This design was run with a modified .lib file in place of the original IHP SG13G2 PDK's. Gate delays, capacitances and power were changed (see the excerpt below), so these are not the results of the original IHP SG13G2. The PDK's .lef, .gds and wire RC files are unchanged.

**src/rtl/lsu_ctrl.sv**
```systemverilog
// Load/store unit: turns decoded memory ops into single-outstanding bus transactions,
// stalls the pipeline until ack or timeout, and returns extended load data.
module lsu_ctrl #(
    parameter int unsigned TIMEOUT_CYC = 16
) (
    input  logic        clk,
    input  logic        rst_n,
    input  logic        mem_rd,
    input  logic        mem_wr,
    input  logic [2:0]  mask,
    input  logic [31:0] addr,
    input  logic [31:0] wdata,
    output logic [31:0] rdata,
    output logic        stall,
    output logic        misalign,
    output logic        bus_err,
    output logic        bus_req,
    output logic        bus_we,
    output logic [31:0] bus_addr,
    output logic [3:0]  bus_be,
    output logic [31:0] bus_wdata,
    input  logic        bus_ack,
    input  logic [31:0] bus_rdata
);

    typedef enum logic [1:0] {
        S_IDLE = 2'd0,
        S_REQ  = 2'd1,
        S_DONE = 2'd2
    } state_e;

    localparam logic [7:0] TO_LAST = 8'(TIMEOUT_CYC - 1);

    function automatic logic access_legal(input logic is_store, input logic [2:0] m,
                                          input logic [1:0] off);
        logic ok;
        case (m)
            3'b000:  ok = 1'b1;
            3'b001:  ok = ~off[0];
            3'b010:  ok = (off == 2'b00);
            3'b100:  ok = ~is_store;
            3'b101:  ok = ~is_store & ~off[0];
            default: ok = 1'b0;
        endcase
        return ok;
    endfunction

    function automatic logic [3:0] calc_be(input logic [2:0] m, input logic [1:0] off);
        logic [3:0] be;
        case (m[1:0])
            2'b00:   be = 4'b0001 << off;
            2'b01:   be = 4'b0011 << {off[1], 1'b0};
            2'b10:   be = 4'b1111;
            default: be = 4'b0000;
        endcase
        return be;
    endfunction

    function automatic logic [31:0] lane_rep(input logic [2:0] m, input logic [31:0] w);
        logic [31:0] r;
        case (m[1:0])
            2'b00:   r = {4{w[7:0]}};
            2'b01:   r = {2{w[15:0]}};
            default: r = w;
        endcase
        return r;
    endfunction

    function automatic logic [31:0] load_ext(input logic [2:0] m, input logic [1:0] off,
                                             input logic [31:0] w);
        logic [31:0] sh;
        logic [7:0]  b;
        logic [15:0] h;
        logic [31:0] r;
        sh = w >> {off, 3'b000};
        b  = sh[7:0];
        h  = off[1] ? w[31:16] : w[15:0];
        case (m)
            3'b000:  r = {{24{b[7]}}, b};
            3'b001:  r = {{16{h[15]}}, h};
            3'b010:  r = w;
            3'b100:  r = {24'd0, b};
            3'b101:  r = {16'd0, h};
            default: r = 32'd0;
        endcase
        return r;
    endfunction

    state_e      state_q;
    logic [7:0]  cnt_q;
    logic [2:0]  mask_q;
    logic [1:0]  off_q;
    logic [31:0] rdata_q;
    logic        misalign_q;
    logic        bus_err_q;
    logic        bus_req_q;
    logic        bus_we_q;
    logic [31:0] bus_addr_q;
    logic [3:0]  bus_be_q;
    logic [31:0] bus_wdata_q;

    logic access_s;
    logic legal_s;
    logic stall_s;

    // Decode the incoming request and raise stall for accepted accesses and while waiting
    always_comb begin
        access_s = mem_rd | mem_wr;
        legal_s  = access_legal(mem_wr, mask, addr[1:0]);
        if (state_q == S_REQ) begin
            stall_s = 1'b1;
        end else if (state_q == S_IDLE) begin
            stall_s = access_s & legal_s;
        end else begin
            stall_s = 1'b0;
        end
    end

    // Access FSM with registered bus outputs, fault pulses and load result
    always_ff @(posedge clk or negedge rst_n) begin
        if (!rst_n) begin
            state_q     <= S_IDLE;
            cnt_q       <= 8'd0;
            mask_q      <= 3'd0;
            off_q       <= 2'd0;
            rdata_q     <= 32'd0;
            misalign_q  <= 1'b0;
            bus_err_q   <= 1'b0;
            bus_req_q   <= 1'b0;
            bus_we_q    <= 1'b0;
            bus_addr_q  <= 32'd0;
            bus_be_q    <= 4'd0;
            bus_wdata_q <= 32'd0;
        end else begin
            misalign_q <= 1'b0;
            bus_err_q  <= 1'b0;
            case (state_q)
                S_IDLE: begin
                    if (access_s && legal_s) begin
                        state_q     <= S_REQ;
                        bus_req_q   <= 1'b1;
                        bus_we_q    <= mem_wr;
                        mask_q      <= mask;
                        off_q       <= addr[1:0];
                        bus_addr_q  <= {addr[31:2], 2'b00};
                        bus_be_q    <= calc_be(mask, addr[1:0]);
                        bus_wdata_q <= lane_rep(mask, wdata);
                        cnt_q       <= 8'd0;
                    end else if (access_s) begin
                        misalign_q <= 1'b1;
                    end
                end
                S_REQ: begin
                    if (bus_ack) begin
                        if (!bus_we_q) begin
                            rdata_q <= load_ext(mask_q, off_q, bus_rdata);
                        end
                        bus_req_q <= 1'b0;
                        state_q   <= S_DONE;
                    end else if (cnt_q == TO_LAST) begin
                        // Timed-out loads return zero so the core never sees stale data
                        if (!bus_we_q) begin
                            rdata_q <= 32'd0;
                        end
                        bus_err_q <= 1'b1;
                        bus_req_q <= 1'b0;
                        state_q   <= S_DONE;
                    end else begin
                        cnt_q <= cnt_q + 8'd1;
                    end
                end
                S_DONE: begin
                    state_q <= S_IDLE;
                end
                default: begin
                    state_q   <= S_IDLE;
                    bus_req_q <= 1'b0;
                end
            endcase
        end
    end

    assign stall     = stall_s;
    assign rdata     = rdata_q;
    assign misalign  = misalign_q;
    assign bus_err   = bus_err_q;
    assign bus_req   = bus_req_q;
    assign bus_we    = bus_we_q;
    assign bus_addr  = bus_addr_q;
    assign bus_be    = bus_be_q;
    assign bus_wdata = bus_wdata_q;

endmodule

```
**config.mk**
```make
export PLATFORM = ihp-sg13g2
export DESIGN_NAME = lsu_ctrl
export DESIGN_NICKNAME = d
export VERILOG_FILES = /design/src/rtl/lsu_ctrl.sv
export SDC_FILE = /design/constraint.sdc
export NUM_CORES = 1
export LEC_CHECK = 0
export ABC_AREA = 1
export BUFFER_PORTS_ARGS = -buffer_cell sg13g2_buf_2
export CAP_MARGIN = 20
export CORE_MARGIN = 17
export CORE_UTILIZATION = 35
export CTS_CLUSTER_SIZE = 6
export DETAILED_ROUTE_END_ITERATION = 12
export LIB_FILES = /design/modified/sg13g2_stdcell_typ_1p20V_25C.lib
export PLACE_DENSITY = 0.69
export SYNTH_ARGS = -nofsm -noshare
export SYNTH_HDL_FRONTEND = slang
export SYNTH_SLANG_ARGS = --single-unit
```
**constraint.sdc**
```tcl
create_clock -name clk -period 2.1 [get_ports clk]
set_input_delay 0.42 -clock clk [delete_from_list [all_inputs] [get_ports clk]]
set_output_delay 0.42 -clock clk [all_outputs]
set_load 0.02 [all_outputs]
```
**ihp-sg13g2_excerpts/config.mk**
```make
# Excerpt of ihp-sg13g2/config.mk
# The design's config.mk overrides what is set with ?=.
export DONT_USE_CELLS += \
sg13g2_lgcp_1 \
sg13g2_sighold \
sg13g2_slgcp_1 \
sg13g2_dfrbp_2
export CORE_MARGIN ?= 17.5
export PLACE_DENSITY ?= 0.65
export MIN_ROUTING_LAYER    ?= Metal2
export MAX_ROUTING_LAYER    ?= Metal5
```
**ihp-sg13g2_excerpts/tech.lef**
```lef
# Excerpt of ihp-sg13g2/lef/sg13g2_tech.lef
LAYER Metal1
  TYPE ROUTING ;
  DIRECTION HORIZONTAL ;
  PITCH 0.42 ;
  WIDTH 0.16 ;
END Metal1
LAYER Metal2
  TYPE ROUTING ;
  DIRECTION VERTICAL ;
  PITCH 0.48 ;
  WIDTH 0.20 ;
END Metal2
LAYER Metal3
  TYPE ROUTING ;
  DIRECTION HORIZONTAL ;
  PITCH 0.42 ;
  WIDTH 0.20 ;
END Metal3
LAYER Metal4
  TYPE ROUTING ;
  DIRECTION VERTICAL ;
  PITCH 0.48 ;
  WIDTH 0.20 ;
END Metal4
LAYER Metal5
  TYPE ROUTING ;
  DIRECTION HORIZONTAL ;
  PITCH 0.42 ;
  WIDTH 0.20 ;
END Metal5
# Excerpt of ihp-sg13g2/lef/sg13g2_stdcell.lef
SITE CoreSite
  CLASS CORE ;
  SIZE 0.48 BY 3.78 ;
END CoreSite
```
**ihp-sg13g2_excerpts/setRC.tcl**
```tcl
# Excerpt of ihp-sg13g2/setRC.tcl
# kohm/um and pF/um, for estimates until the routed wires are extracted.
set_layer_rc -layer Metal2 -resistance 2.53519E-03 -capacitance 1.69121E-04
set_layer_rc -layer Metal3 -resistance 1.54329E-03 -capacitance 1.82832E-04
set_layer_rc -layer Metal4 -resistance 6.31424E-04 -capacitance 1.66454E-04
set_layer_rc -layer Metal5 -resistance 6.84051E-04 -capacitance 8.57431E-05
set_wire_rc -signal -resistance 2.07259E-03 -capacitance 1.73072E-04
set_wire_rc -clock -resistance 2.48603E-03 -capacitance 1.44812E-04
```
**ihp-sg13g2_excerpts/modified/cells.lib**
```liberty
/* Modified .lib (not the original IHP SG13G2 values) */
/* An excerpt, not the whole library; the values are the modified ones that the flow read. Cells:
   for some kinds of gate, the type with the most total area after synthesis of the first run. It
   also covers part of the worst setup path after layout of the first run. Some of that path's arcs
   have their delay table, with only the index points near the path's slews and loads. Of an arc's
   conditions, only those that set its delay on the path are kept. Further tables are examples, with
   their first few index points only. Everything else is left out. */
/* /design/modified/sg13g2_stdcell_typ_1p20V_25C.lib (modified) */
library (sg13g2_stdcell_typ_1p20V_25C) {
  delay_model : table_lookup;
  capacitive_load_unit (1,pf);
  leakage_power_unit : "1pW";
  time_unit : "1ns";
  voltage_unit : "1V";
  nom_voltage : 1.2;
  power_lut_template (POWER_7x7ds1) {
    variable_1 : input_transition_time;
    variable_2 : total_output_net_capacitance;
  }
  lu_table_template (TIMING_DELAY_7x7ds1) {
    variable_1 : input_net_transition;
    variable_2 : total_output_net_capacitance;
  }
  power_lut_template (passive_POWER_7x1ds1) {
    variable_1 : input_transition_time;
  }
  cell (sg13g2_a21oi_1) {
    area : 9.072;
    cell_leakage_power : 114.477;
    pin (Y) {
      direction : "output";
      function : "!((A1*A2)+B1)";
      max_capacitance : 0.3;
      timing () {
        related_pin : "A1";
        timing_sense : negative_unate;
        timing_type : combinational;
        cell_rise (TIMING_DELAY_7x7ds1) {
          index_1 ("0.0186, 0.0966");
          index_2 ("0.001, 0.0234, 0.039");
          values ( \
            "0.0473793, 0.18049, 0.271423", \
            "0.0733743, 0.213274, 0.304635" \
          );
        }
      }
      internal_power () {
        related_pin : "B1";
        rise_power (POWER_7x7ds1) {
          index_1 ("0.0186, 0.0966");
          index_2 ("0.001, 0.0234");
          values ( \
            "0.00213864, 0.00256534", \
            "0.00208195, 0.00232801" \
          );
        }
      }
    }
    pin (A1) {
      direction : "input";
      capacitance : 0.00310434;
    }
    pin (A2) {
      direction : "input";
      capacitance : 0.00314097;
    }
    pin (B1) {
      direction : "input";
      capacitance : 0.00296464;
    }
  }
  cell (sg13g2_buf_2) {
    area : 9.072;
    cell_leakage_power : 185.176;
    pin (X) {
      direction : "output";
      function : "A";
      max_capacitance : 0.6;
      timing () {
        related_pin : "A";
        timing_sense : positive_unate;
        timing_type : combinational;
        cell_fall (TIMING_DELAY_7x7ds1) {
          index_1 ("0.0186, 0.0966");
          index_2 ("0.001, 0.0468");
          values ( \
            "0.0763096, 0.15321", \
            "0.121661, 0.200186" \
          );
        }
      }
    }
    pin (A) {
      direction : "input";
      capacitance : 0.00261926;
    }
  }
  cell (sg13g2_dfrbpq_1) {
    area : 48.9888;
    cell_leakage_power : 811.72;
    pin (Q) {
      direction : "output";
      function : "IQ";
      max_capacitance : 0.3;
      timing () {
        related_pin : "CLK";
        timing_sense : non_unate;
        timing_type : rising_edge;
        cell_fall (TIMING_DELAY_7x7ds1) {
          index_1 ("0.0186, 0.0966, 0.174");
          index_2 ("0.001, 0.0234, 0.039");
          values ( \
            "0.141942, 0.192389, 0.224233", \
            "0.176542, 0.227105, 0.259075", \
            "0.199803, 0.250338, 0.282273" \
          );
        }
      }
    }
    pin (CLK) {
      direction : "input";
      capacitance : 0.00293586;
      internal_power () {
        rise_power (passive_POWER_7x1ds1) {
          index_1 ("0.0186, 0.0966");
          values ( \
            "0.00740136, 0.00714254" \
          );
        }
      }
    }
    pin (D) {
      direction : "input";
      capacitance : 0.0015048;
    }
    pin (RESET_B) {
      direction : "input";
      capacitance : 0.00539186;
    }
    ff (IQ,IQN) {
      clear : "RESET_B'";
      clocked_on : "CLK";
      next_state : "D";
    }
  }
  cell (sg13g2_inv_1) {
    area : 5.4432;
    cell_leakage_power : 63.0032;
    pin (Y) {
      direction : "output";
      function : "!(A)";
      max_capacitance : 0.3;
      timing () {
        related_pin : "A";
        timing_sense : negative_unate;
        timing_type : combinational;
        cell_rise (TIMING_DELAY_7x7ds1) {
          index_1 ("0.0186, 0.0966");
          index_2 ("0.001, 0.0234");
          values ( \
            "0.0215929, 0.0891417", \
            "0.0418251, 0.133748" \
          );
        }
      }
    }
    pin (A) {
      direction : "input";
      capacitance : 0.00326889;
    }
  }
  cell (sg13g2_nand2_1) {
    area : 7.2576;
    cell_leakage_power : 79.6207;
    pin (Y) {
      direction : "output";
      function : "!(A*B)";
      max_capacitance : 0.3;
      timing () {
        related_pin : "A";
        timing_sense : negative_unate;
        timing_type : combinational;
        cell_rise (TIMING_DELAY_7x7ds1) {
          index_1 ("0.0186, 0.0966");
          index_2 ("0.001, 0.0234, 0.039");
          values ( \
            "0.0211277, 0.0807801, 0.120989", \
            "0.0406462, 0.120447, 0.162091" \
          );
        }
      }
      internal_power () {
        related_pin : "B";
        rise_power (POWER_7x7ds1) {
          index_1 ("0.0186, 0.0966");
          index_2 ("0.001, 0.0234, 0.039");
          values ( \
            "0.0010358, 0.00111414, 0.00110104", \
            "0.000954796, 0.00104186, 0.00104462" \
          );
        }
      }
    }
    pin (A) {
      direction : "input";
      capacitance : 0.00424232;
    }
    pin (B) {
      direction : "input";
      capacitance : 0.00437784;
    }
  }
  cell (sg13g2_nor2_1) {
    area : 7.2576;
    cell_leakage_power : 126.873;
    pin (Y) {
      direction : "output";
      function : "!(A+B)";
      max_capacitance : 0.3;
      timing () {
        related_pin : "A";
        timing_sense : negative_unate;
        timing_type : combinational;
        cell_rise (TIMING_DELAY_7x7ds1) {
          index_1 ("0.0186, 0.0966");
          index_2 ("0.001, 0.0234, 0.039");
          values ( \
            "0.0549517, 0.226521, 0.344132", \
            "0.0859499, 0.267292, 0.385299" \
          );
        }
      }
    }
    pin (A) {
      direction : "input";
      capacitance : 0.00392248;
    }
    pin (B) {
      direction : "input";
      capacitance : 0.00376559;
    }
  }
  cell (sg13g2_o21ai_1) {
    area : 9.072;
    cell_leakage_power : 240.616;
    pin (Y) {
      direction : "output";
      function : "!((A1+A2)*B1)";
      max_capacitance : 0.3;
      timing () {
        related_pin : "B1";
        timing_sense : negative_unate;
        timing_type : combinational;
        when : "(!A1 * A2)";
        cell_fall (TIMING_DELAY_7x7ds1) {
          index_1 ("0.0186, 0.0966, 0.174");
          index_2 ("0.001, 0.0234, 0.039");
          values ( \
            "0.0442721, 0.18186, 0.275043", \
            "0.0744121, 0.239112, 0.333697", \
            "0.0904169, 0.288054, 0.389055" \
          );
        }
      }
    }
    pin (A1) {
      direction : "input";
      capacitance : 0.00488875;
    }
    pin (A2) {
      direction : "input";
      capacitance : 0.00484387;
    }
    pin (B1) {
      direction : "input";
      capacitance : 0.00465396;
    }
  }
  cell (sg13g2_tielo) {
    area : 7.2576;
    cell_leakage_power : 69.4176;
    pin (L_LO) {
      direction : "output";
      function : "0";
    }
  }
}
```
(results with the modified .lib)
After elaboration in Yosys (flattened, before gate mapping)
Index checks and enable logic that the tools add are counted.
{"block": "op_classes", "reduce_logical": 13, "n_shift": 3, "bitwise_logic": 7, "muxes": 29, "addsub": 1, "eq_ne": 17}
{"operator": "$pmux W32 S5", "n": 1}
{"operator": "$mux W32", "n": 4}
{"operator": "$pmux W32 S2", "n": 1}
{"operator": "$shr A32 B5 Y8", "n": 1}
{"operator": "$mux W8", "n": 3}
{"operator": "$mux W16", "n": 1}
{"operator": "$pmux W8 S2", "n": 1}
{"operator": "$eq A3 B3 Y1 const B", "n": 4}
{"operator": "$pmux W4 S3", "n": 1}
{"operator": "$mux W1", "n": 11}
{"operator": "$add A8 B1 Y8 const B", "n": 1}
{"operator": "$eq A8 B4 Y1 const B", "n": 1}
{"operator": "$eq A3 B1 Y1 const B", "n": 2}
{"operator": "$eq A3 B2 Y1 const B", "n": 2}
{"operator": "$logic_not A2 Y1", "n": 3}
{"operator": "$logic_not A3 Y1", "n": 2}
{"operator": "$mux W2", "n": 3}
{"operator": "$reduce_and A3 Y1", "n": 2}
{"operator": "$pmux W1 S5", "n": 1}
{"operator": "$eq A2 B1 Y1 const B", "n": 2}
{"operator": "$eq A2 B2 Y1 const B", "n": 2}
{"operator": "$ne A2 B2 Y1 const B", "n": 2}
{"operator": "$not A1 Y1", "n": 4}
{"operator": "$pmux W2 S2", "n": 1}
{"operator": "other kinds (11)", "n": 14}
{"block": "word_totals", "register_bits": 117, "output_inout_bits": 105}

Logic depth before layout (Yosys ltp)
Gate-level depths: netlist of the first run.
{"block": "logic_depth", "ltp_word": 6, "depth_mapped": 11, "mapped_depth_nobuf": 11}

Worst setup path after synthesis of the first run
OpenSTA, ideal clock, no wires.
{"block": "synth_path", "path_type": "input-to-output", "from": "in mask[1]", "to": "out stall", "required_time_ns": 1.680, "arrival_time_ns": 1.214, "setup_slack_ns": 0.466, "stages": 8, "n_path_buf": 3, "cell_sequence": "buf_8 > nand2_1 > nand3b_1 > nand2_1 > nand2_1 > buf_4 > buf_2 > nand2_1"}
{"block": "synth_between", "elab_chain_len": 5}
{"element": "start: declaration", "line": "10", "rtl": "input logic [2:0] mask,"}
{"element": "$eq A3 B3 Y1 (tied with other cells)", "line": "37", "rtl": "case (m)"}
{"element": "$pmux W1 S5 (*)", "line": "37"}
{"element": "$and A1 B1 Y1 (*)", "line": "113", "rtl": "stall_s = access_s & legal_s;"}
{"element": "$mux W1 (*)", "line": "112", "rtl": "end else if (state_q == S_IDLE) begin"}
{"element": "$mux W1 (*)", "line": "110", "rtl": "if (state_q == S_REQ) begin"}
{"element": "end: declaration", "line": "14", "rtl": "output logic stall,"}
Every way passes the cells marked *; elsewhere a longest branch is shown, timed or not.

Final worst setup path of the first run
{"block": "layout_path", "from": "reg state_q[0]", "to": "out stall"}
{"block": "layout_between", "elab_chain_len": 3}
{"element": "start: declaration", "line": "89", "rtl": "state_e state_q;"}
{"element": "start signal: assignment", "line": "122", "rtl": "state_q <= S_IDLE;"}
{"element": "start signal: assignment", "line": "140", "rtl": "state_q <= S_REQ;"}
{"element": "start signal: assignment", "line": "159", "rtl": "state_q <= S_DONE;"}
{"element": "$logic_not A2 Y1", "line": "112"}
{"element": "$mux W1", "line": "112"}
{"element": "$mux W1 (*)", "line": "110"}
Marks and branches as above.

The excerpt's cells in the synthesized netlist of the first run
{"cell_type": "dfrbpq_1", "n": 117, "area_um2": 5731.7}
{"cell_type": "nand2_1", "n": 187, "area_um2": 1357.2}
{"cell_type": "a21oi_1", "n": 98, "area_um2": 889.1}
{"cell_type": "inv_1", "n": 118, "area_um2": 642.3}
{"cell_type": "nor2_1", "n": 76, "area_um2": 551.6}
{"cell_type": "buf_2", "n": 18, "area_um2": 163.3}
{"cell_type": "o21ai_1", "n": 13, "area_um2": 117.9}
{"cell_type": "tielo", "n": 1, "area_um2": 7.3}
{"cell_type": "types not in the excerpt (15)", "n": 125, "area_um2": 1349.4}
{"cell_type": "all cells", "n": 753, "area_um2": 10809.7}

Cell delays on the worst setup path of the routed design of the first run
Extracted parasitics: loads include the wires, and delays are computed at the effective capacitance, not at the whole load.
{"block": "layout_path_start", "path_type": "reg-to-output", "launch_clk_at_ns": 0.4710}
{"cell_type": "dfrbpq_1", "arc": "CLK to Q", "edge_in_out": "rise to fall", "input_wire_delay_ns": 0.0000, "input_transition_ns": 0.0288, "load_cap_pF": 0.0311, "cell_delay_ns": 0.2122}
{"cell_type": "nor2_1", "arc": "A to Y", "edge_in_out": "fall to rise", "input_wire_delay_ns": 0.0007, "input_transition_ns": 0.0928, "load_cap_pF": 0.0117, "cell_delay_ns": 0.1710}
{"cell_type": "o21ai_1", "arc": "B1 to Y", "edge_in_out": "rise to fall", "input_wire_delay_ns": 0.0002, "input_transition_ns": 0.1514, "load_cap_pF": 0.0039, "cell_delay_ns": 0.1099}
{"cell_type": "inv_1", "arc": "A to Y", "edge_in_out": "fall to rise", "input_wire_delay_ns": 0.0000, "input_transition_ns": 0.0819, "load_cap_pF": 0.0109, "cell_delay_ns": 0.0765}
{"cell_type": "nand2_1", "arc": "B to Y", "edge_in_out": "rise to fall", "input_wire_delay_ns": 0.0001, "input_transition_ns": 0.0645, "load_cap_pF": 0.0104, "cell_delay_ns": 0.0854}
{"cell_type": "buf_2", "arc": "A to X", "edge_in_out": "fall to fall", "input_wire_delay_ns": 0.0001, "input_transition_ns": 0.0680, "load_cap_pF": 0.0409, "cell_delay_ns": 0.1723}
{"cell_type": "nand2_1", "arc": "A to Y", "edge_in_out": "fall to rise", "input_wire_delay_ns": 0.0009, "input_transition_ns": 0.0944, "load_cap_pF": 0.0032, "cell_delay_ns": 0.0477}
{"cell_type": "buf_2", "arc": "A to X", "edge_in_out": "rise to rise", "input_wire_delay_ns": 0.0000, "input_transition_ns": 0.0459, "load_cap_pF": 0.0238, "cell_delay_ns": 0.1302}
{"block": "layout_capture", "arrival_time_ns": 1.4788, "required_time_ns": 1.6800, "setup_slack_ns": 0.2012}

(results with the modified .lib)
==> metrics.md, run 1 <==
| Metric | Value |
|---|---|
| FF-to-FF path depth | 9 |
| Crit path max-delay family | buffers and inverters |
| Hold_ws | between 100 and 150 ps |
| Cell area after synthesis | 10800 sq um |
| Initial antenna violation count | 0 |
| Ant. Diodes | 0 |
| Synth area leader | dfrbpq_1 |
| Fillers | between 1.5k and 2k |
| Final hold violation count | 0 |
| Placement Rows | 45 |
| # Taps | 0 |
| Mapped Cells | 753 |
| TritonCTS Buffers | 49 |
| Overall Power | 7.31 mW |
| CP Launch Type | flip-flop |
| Status | complete, but fails checks |
| Max IR drop VDD | approximately 7300 uV |
| Critical Path RT | 1680 ps |
| Final Setup Violations | 0 |
| Synthesis Warnings | 1 |
| Most instantiated cells after synthesis | nand2_1 (187), inv_1 (118), dfrbpq_1 (117), a21oi_1 (98), nor2_1 (76) |
| Wire per inst | 24.7 um |
| Final min period | 1900 ps |
| Routed Antenna Nets | 0 |
| Setup crit end kind | output pin |
| Max-fanout violation count | 1 |
| Placed cells | 1004 |
| Placed cell areas | 12900 sq um |
| Clock sink total | 117 |
| Slew headroom | 80.2% |
| CP Buf/Inv Count | 3 |
| Register area share after synthesis | a little over half |
| Top-area cell type share of the netlist area | roughly 53% |
| Total die area | 44000 sq um |
| Levels on crit path | 7 |
| H-Tree Depth | 5 |
| Fmax achieved | between 500 and 600 MHz |
| DPL Wire Length | 21200 um |
| Clk root buf | buf_8 |
| Class of the worst hold path | in -> reg |
| Fin. max-slew vios | 0 |
| First-pass GRT wire length | between 40000 and 50000 um |
| Die width | 210 um |
| Unrepaired setup endpoints after global routing | no |
| Vias in the first global route | 5973 |
| Max_cap viols | 0 |
| Worst path slowest cell | dfrbpq_1 |
| Arrival @ worst endpoint | ~1500 ps |
| Final net count | 1159 |
| # DRC | 0 |
| PortBufs | 206 |
| Global route total overflow | 0 |
| Clk buf depth | 3 |
| CTS Hold Buffers Added | 0 |
| Yosys reg bits | 117 |
| Iter 0 DRT Violations | 259 |
| Final instance area | 14400 sq um |
| DRT Pass-1 Iters | 4 |
| All-Layer GR Usage | 8.04% |
| Pin count of the biggest net entering global routing | 17 |
| Synth top area cells | dfrbpq_1 (53%), nand2_1 (13%), a21oi_1 (8.2%) |
| Slowest stage delay, CP | 210 ps |
| Worst-path clk slew | 30 ps |
| Worst Clk Skew | 4.89 ps |
| Worst-path fanout max | 7 |
| Slew @ Worst Pin | 497 ps |
| Pwr dens | 506 nW/um^2 |
| Violated checks | fanout limit |
| # resized after CTS | 0 |
| Skew-Pair Late Insertion Delay | 470 ps |
| Floorplan Core Area | 29800 sq um |
| Final setup TNS | 0 ps |
| Initial Util | 36.3% |
| Num ports | 209 |
| Setup bufs post-CTS | 0 |
| Synth unique cells | 23 |
| Gpl congestion | 0.611 |
| Fin cells | between 1k and 1.5k |
| Share of cells above drive strength 1 | 27.6% |
| CTS tree | built |
| Leak | 1260 nW |
| Area Overhead vs Synth | 33.6% |
| Vias | 5629 |
| Min-Delay Path Depth | 3 |
| Most frequent cell after synthesis | nand2_1 |
| CP cell instances | nor2_1 -> o21ai_1 -> inv_1 -> nand2_1 -> buf_2 -> nand2_1 -> buf_2 |
| Die Y | 210 um |
| Vias per cell | 5.29 |
| Total length of routed wires | 26200 um |
| Critical path class | reg -> out |
| Period utilization | 90.4% |
| Syn_area_per_cell | 14.4 sq um |
| Top FF cell, synth | dfrbpq_1 |
placed cells by master, fill, tap and decap left out:
master	Yosys	final
buf_2	18	212
nand2_1	187	187
inv_1	118	129
dfrbpq_1	117	117
a21oi_1	98	98
nor2_1	76	76
buf_1	6	73
nand3_1	44	44
buf_8	5	35
nand2_2	18	18
buf_16	0	16
a22oi_1	14	14
o21ai_1	13	13
nand2b_1	10	10
inv_2	4	4
nand2b_2	4	4
nand3b_1	3	3
nand4_1	3	3
a21oi_2	2	2
tielo	1	2
nor2b_2	1	1
inv_4	1	1
nor2b_1	1	1
buf_4	9	1
final cells by class:
cell class,instances,area [sq um],share of cell area [%]
sequential,117,5730,39.7
multi-input combinational,474,3930,27.2
timing repair buffer,288,2510,17.4
clock buffer,49,1500,10.4
inverter,123,682,4.72
clock inverter,11,59.9,0.415
tie,2,14.5,0.101
worst register-to-register path: stages, from the launching register on:
cell	delay (ps)
dfrbpq_1	210
nand3_1	180
nor2b_2	220
nand2_2	100
a21oi_2	100
nand2_2	180
buf_1	170
buf_2	180
nand2_1	60
nand2_1	50
worst paths after layout:
path	startpoint	end	slack, ps
setup / recovery	state_q[0]	stall	200
hold / removal	addr[31]	bus_addr[31]	130
setup reg to reg	cnt_q[0]	rdata[17]	540
hold reg to reg	cnt_q[7]	cnt_q[7]	270
max in group asynchronous	rst_n	cnt_q[5]	1270
min in group asynchronous	rst_n	bus_addr[4]	350
sequential cells by signal, indices dropped and copies added, names as in the netlist:
name       count
bus_wdata     32
misalign       1
bus_err        1
bus_addr      30
bus_we         1
rdata         32
off_q          2
state_q        2
bus_req        1
bus_be         4
mask_q         3
cnt_q          8
per-stage QoR:
step	setup WS, ps	util, %
final	201	48.5
after global routing	33.3	48.5
after CTS	105	48.5
after detailed placement	262	43.2
after global placement	308	43.2
after floorplan	466	-
per-layer routing:
metal / track usage, % / vias up / wire [um]
Metal1: - / 3044 / -
Metal2: 18.1 / 2507 / 12600
Metal3: 14.3 / 78 / 13100
Metal4: 0.0602 / 0 / 515
Metal5: 0 / - / 0
cell families (layout without fill, tap and decap cells):
kind of cell / count (synthesis) / in the layout / share of synthesized area, %
AOI/OAI and AO/OA: 127 / 127 / 11.0
and+or+nand+nor: 347 / 347 / 25.4
other: 1 / 2 / 0.0671
DFF: 117 / 117 / 53.0
buffers and inverters: 161 / 471 / 10.5
power by group:
group          total, mW  switching [mW]  internal [mW]
registers           2.99           0.321           2.67
clock network       2.49           0.916           1.57
logic               1.83            1.29          0.540
Note: power is estimated with default switching activity, not from simulation.
==> run 2: changes to the inputs <==
--- a/config.mk
+++ b/config.mk
@@ -13,7 +13,7 @@
 export CTS_CLUSTER_SIZE = 6
 export DETAILED_ROUTE_END_ITERATION = 12
 export LIB_FILES = /design/modified/sg13g2_stdcell_typ_1p20V_25C.lib
-export PLACE_DENSITY = 0.69
+export PLACE_DENSITY = 0.58
 export SYNTH_ARGS = -nofsm -noshare
 export SYNTH_HDL_FRONTEND = slang
 export SYNTH_SLANG_ARGS = --single-unit
(results with the modified .lib)
==> run 2 against run 1 <==
Effect of this change: the run still ends with fanout limit unresolved; wire length rose by 0.81%; design area about the same; combinational power about the same; die area unchanged; critical path depth is the same; final cell count is essentially flat; first-iteration DRC count is 15% lower.
==> metrics.md, run 2 (synthesized netlist as in run 1, its figures left out) <==
| Metric | Value |
|---|---|
| Initial antenna violation count | 0 (unchanged) |
| First-pass GRT wire length | 40600 um (+0.46%) |
| Area Overhead vs Synth | 33.5% (about the same) |
| Hold_ws | 127 ps (+0.918 ps) |
| Slew headroom | 85.8% (+5.6 points) |
| Slew @ Worst Pin | 357 ps (-140 ps) |
| Worst Slack Setup Final | 243 ps (+42.1 ps) |
| Initial Util | 36.3% (unchanged) |
| Total die area | 44000 sq um (unchanged) |
| Wire per inst | 24.8 um (+0.72%) |
| Most frequent cells in the layout | buf_2 (210), nand2_1 (187), inv_1 (129) |
| Ant. Diodes | 0 (unchanged) |
| CTS tree | built |
| CTS Hold Buffers Added | 0 (unchanged) |
| Num ports | 209 (unchanged) |
| Metal2 GRT Util | 18.3% (+0.19 points) |
| Critical Path RT | 1680 ps (about the same) |
| Skew-Pair Late Insertion Delay | 470 ps (about the same) |
| Final hold violation count | 0 (unchanged) |
| Total length of routed wires | 26500 um (+0.81%) |
| DPL Wire Length | 21500 um (+1.3%) |
| Clock sink total | 117 (unchanged) |
| Violated checks | fanout limit |
| Period utilization | 88.4% (-2.0 points) |
| Worst-path fanout max | 5 (-2) |
| Final net count | 1160 (+0.086%) |
| All-Layer GR Usage | 8.11% (+0.068 points) |
| Setup bufs post-CTS | 0 (unchanged) |
| Vias in the first global route | 6063 (+1.5%) |
| Fmax achieved | 539 MHz (+2.3%) |
| Placed cell areas | 12900 sq um (about the same) |
| Unrepaired setup endpoints after global routing | no |
| Pwr dens | 507 nW/um^2 (+0.16%) |
| Pre-CTS setup slack | 270 ps (+7.81 ps) |
| Min-Delay Path Depth | 3 (unchanged) |
| Floorplan Core Area | 29800 sq um (unchanged) |
| Metal4 global-route usage | 0% (-0.060 points) |
| Arrival @ worst endpoint | 1440 ps (-40 ps) |
| Core Util, Final | 48.4% (about the same) |
| Worst Clk Skew | 8.15 ps (+3.27 ps) |
| H-Tree Depth | 5 (unchanged) |
| Placement Rows | 45 (unchanged) |
| Final instance area | 14400 sq um (about the same) |
| Critical path class | reg -> out |
| Leak | 1260 nW (-0.35%) |
| Gr busiest metal | Metal2 |
| Vias per cell | 5.27 (-0.34%) |
| Clk buf depth | 3 (unchanged) |
| Commonest non-fill, non-tap cell in the layout | buf_2 |
| # resized after CTS | 0 (unchanged) |
| # DRC | 0 (unchanged) |
| Final setup TNS | 0 ps (unchanged) |
| Die width | 210 um (unchanged) |
| Max-fanout violation count | 1 (unchanged) |
| Placed cells | 1005 (+0.10%) |
| Max_cap viols | 0 (unchanged) |
| FF-to-FF path depth | 8 (-1) |
| Class of the worst hold path | in -> reg |
| Iter 0 DRT Violations | 219 (-15%) |
| Setup crit end kind | output pin |
| DRT Pass-1 Iters | 4 (unchanged) |
| Metal3 Use GR | 14.5% (+0.14 points) |
| Gpl congestion | 0.590 (-3.4%) |
| Pin count of the biggest net entering global routing | 17 (unchanged) |
| Fin cells | 1065 (+0.094%) |
| TritonCTS Buffers | 49 (unchanged) |
| # Taps | 0 (unchanged) |
| Final min period | 1860 ps (-42.1 ps) |
| Clk root buf | buf_8 |
| Fin. max-slew vios | 0 (unchanged) |
| Overall Power | 7.32 mW (about the same) |
| Final Setup Violations | 0 (unchanged) |
| CP Launch Type | flip-flop |
| Global route total overflow | 0 (unchanged) |
| Worst-path clk slew | 30 ps (about the same) |
| Max IR drop VDD | 32100 uV (+340%) |
| Status | complete, but fails checks |
| Die Y | 210 um (unchanged) |
| Routed Antenna Nets | 0 (unchanged) |
| Share of cells above drive strength 1 | 27.3% (-0.31 points) |
| Vias | 5615 (-0.25%) |
| PortBufs | 206 (unchanged) |
## run 2: worst paths after layout
kind                                  from       endpoint  slack [ps]
worst max-delay path            state_q[0]          stall         240
worst min register to register    cnt_q[7]       cnt_q[7]         270
worst min-delay path              addr[17]   bus_addr[17]         130
worst max register to register    cnt_q[0]      rdata[25]         590
min in group asynchronous            rst_n    bus_addr[9]         240
max in group asynchronous            rst_n  bus_wdata[22]        1260
## run 2: critical path: stages, from the launching register on
cell and delay (ps):
dfrbpq_1 210, nor2_1 140, o21ai_1 100, inv_1 70, nand2_1 80, buf_1 190
nand2_1 50, buf_2 130
## run 2: cell type report
| cell class | instances | area (sq um) |
|---|---|---|
| multi-input cells | 474 | 3930 |
| tie cells | 2 | 14.5 |
| clock buffers | 49 | 1500 |
| flip-flops and latches | 117 | 5730 |
| fillers | 1811 | 15400 |
| clock inverters | 11 | 59.9 |
| inverters | 123 | 682 |
| repair buffers | 289 | 2500 |
## run 2: power breakdown
part | switching [mW] | internal, mW | total (mW)
clock | 0.918 | 1.57 | 2.49
combinational | 1.29 | 0.538 | 1.83
sequential | 0.327 | 2.67 | 3.00
## run 2: layer usage
layer | vias to the layer above | wire length, um
Metal1 | 3046 | -
Metal2 | 2513 | 12700
Metal3 | 56 | 13300
Metal4 | 0 | 427
Metal5 | - | 0
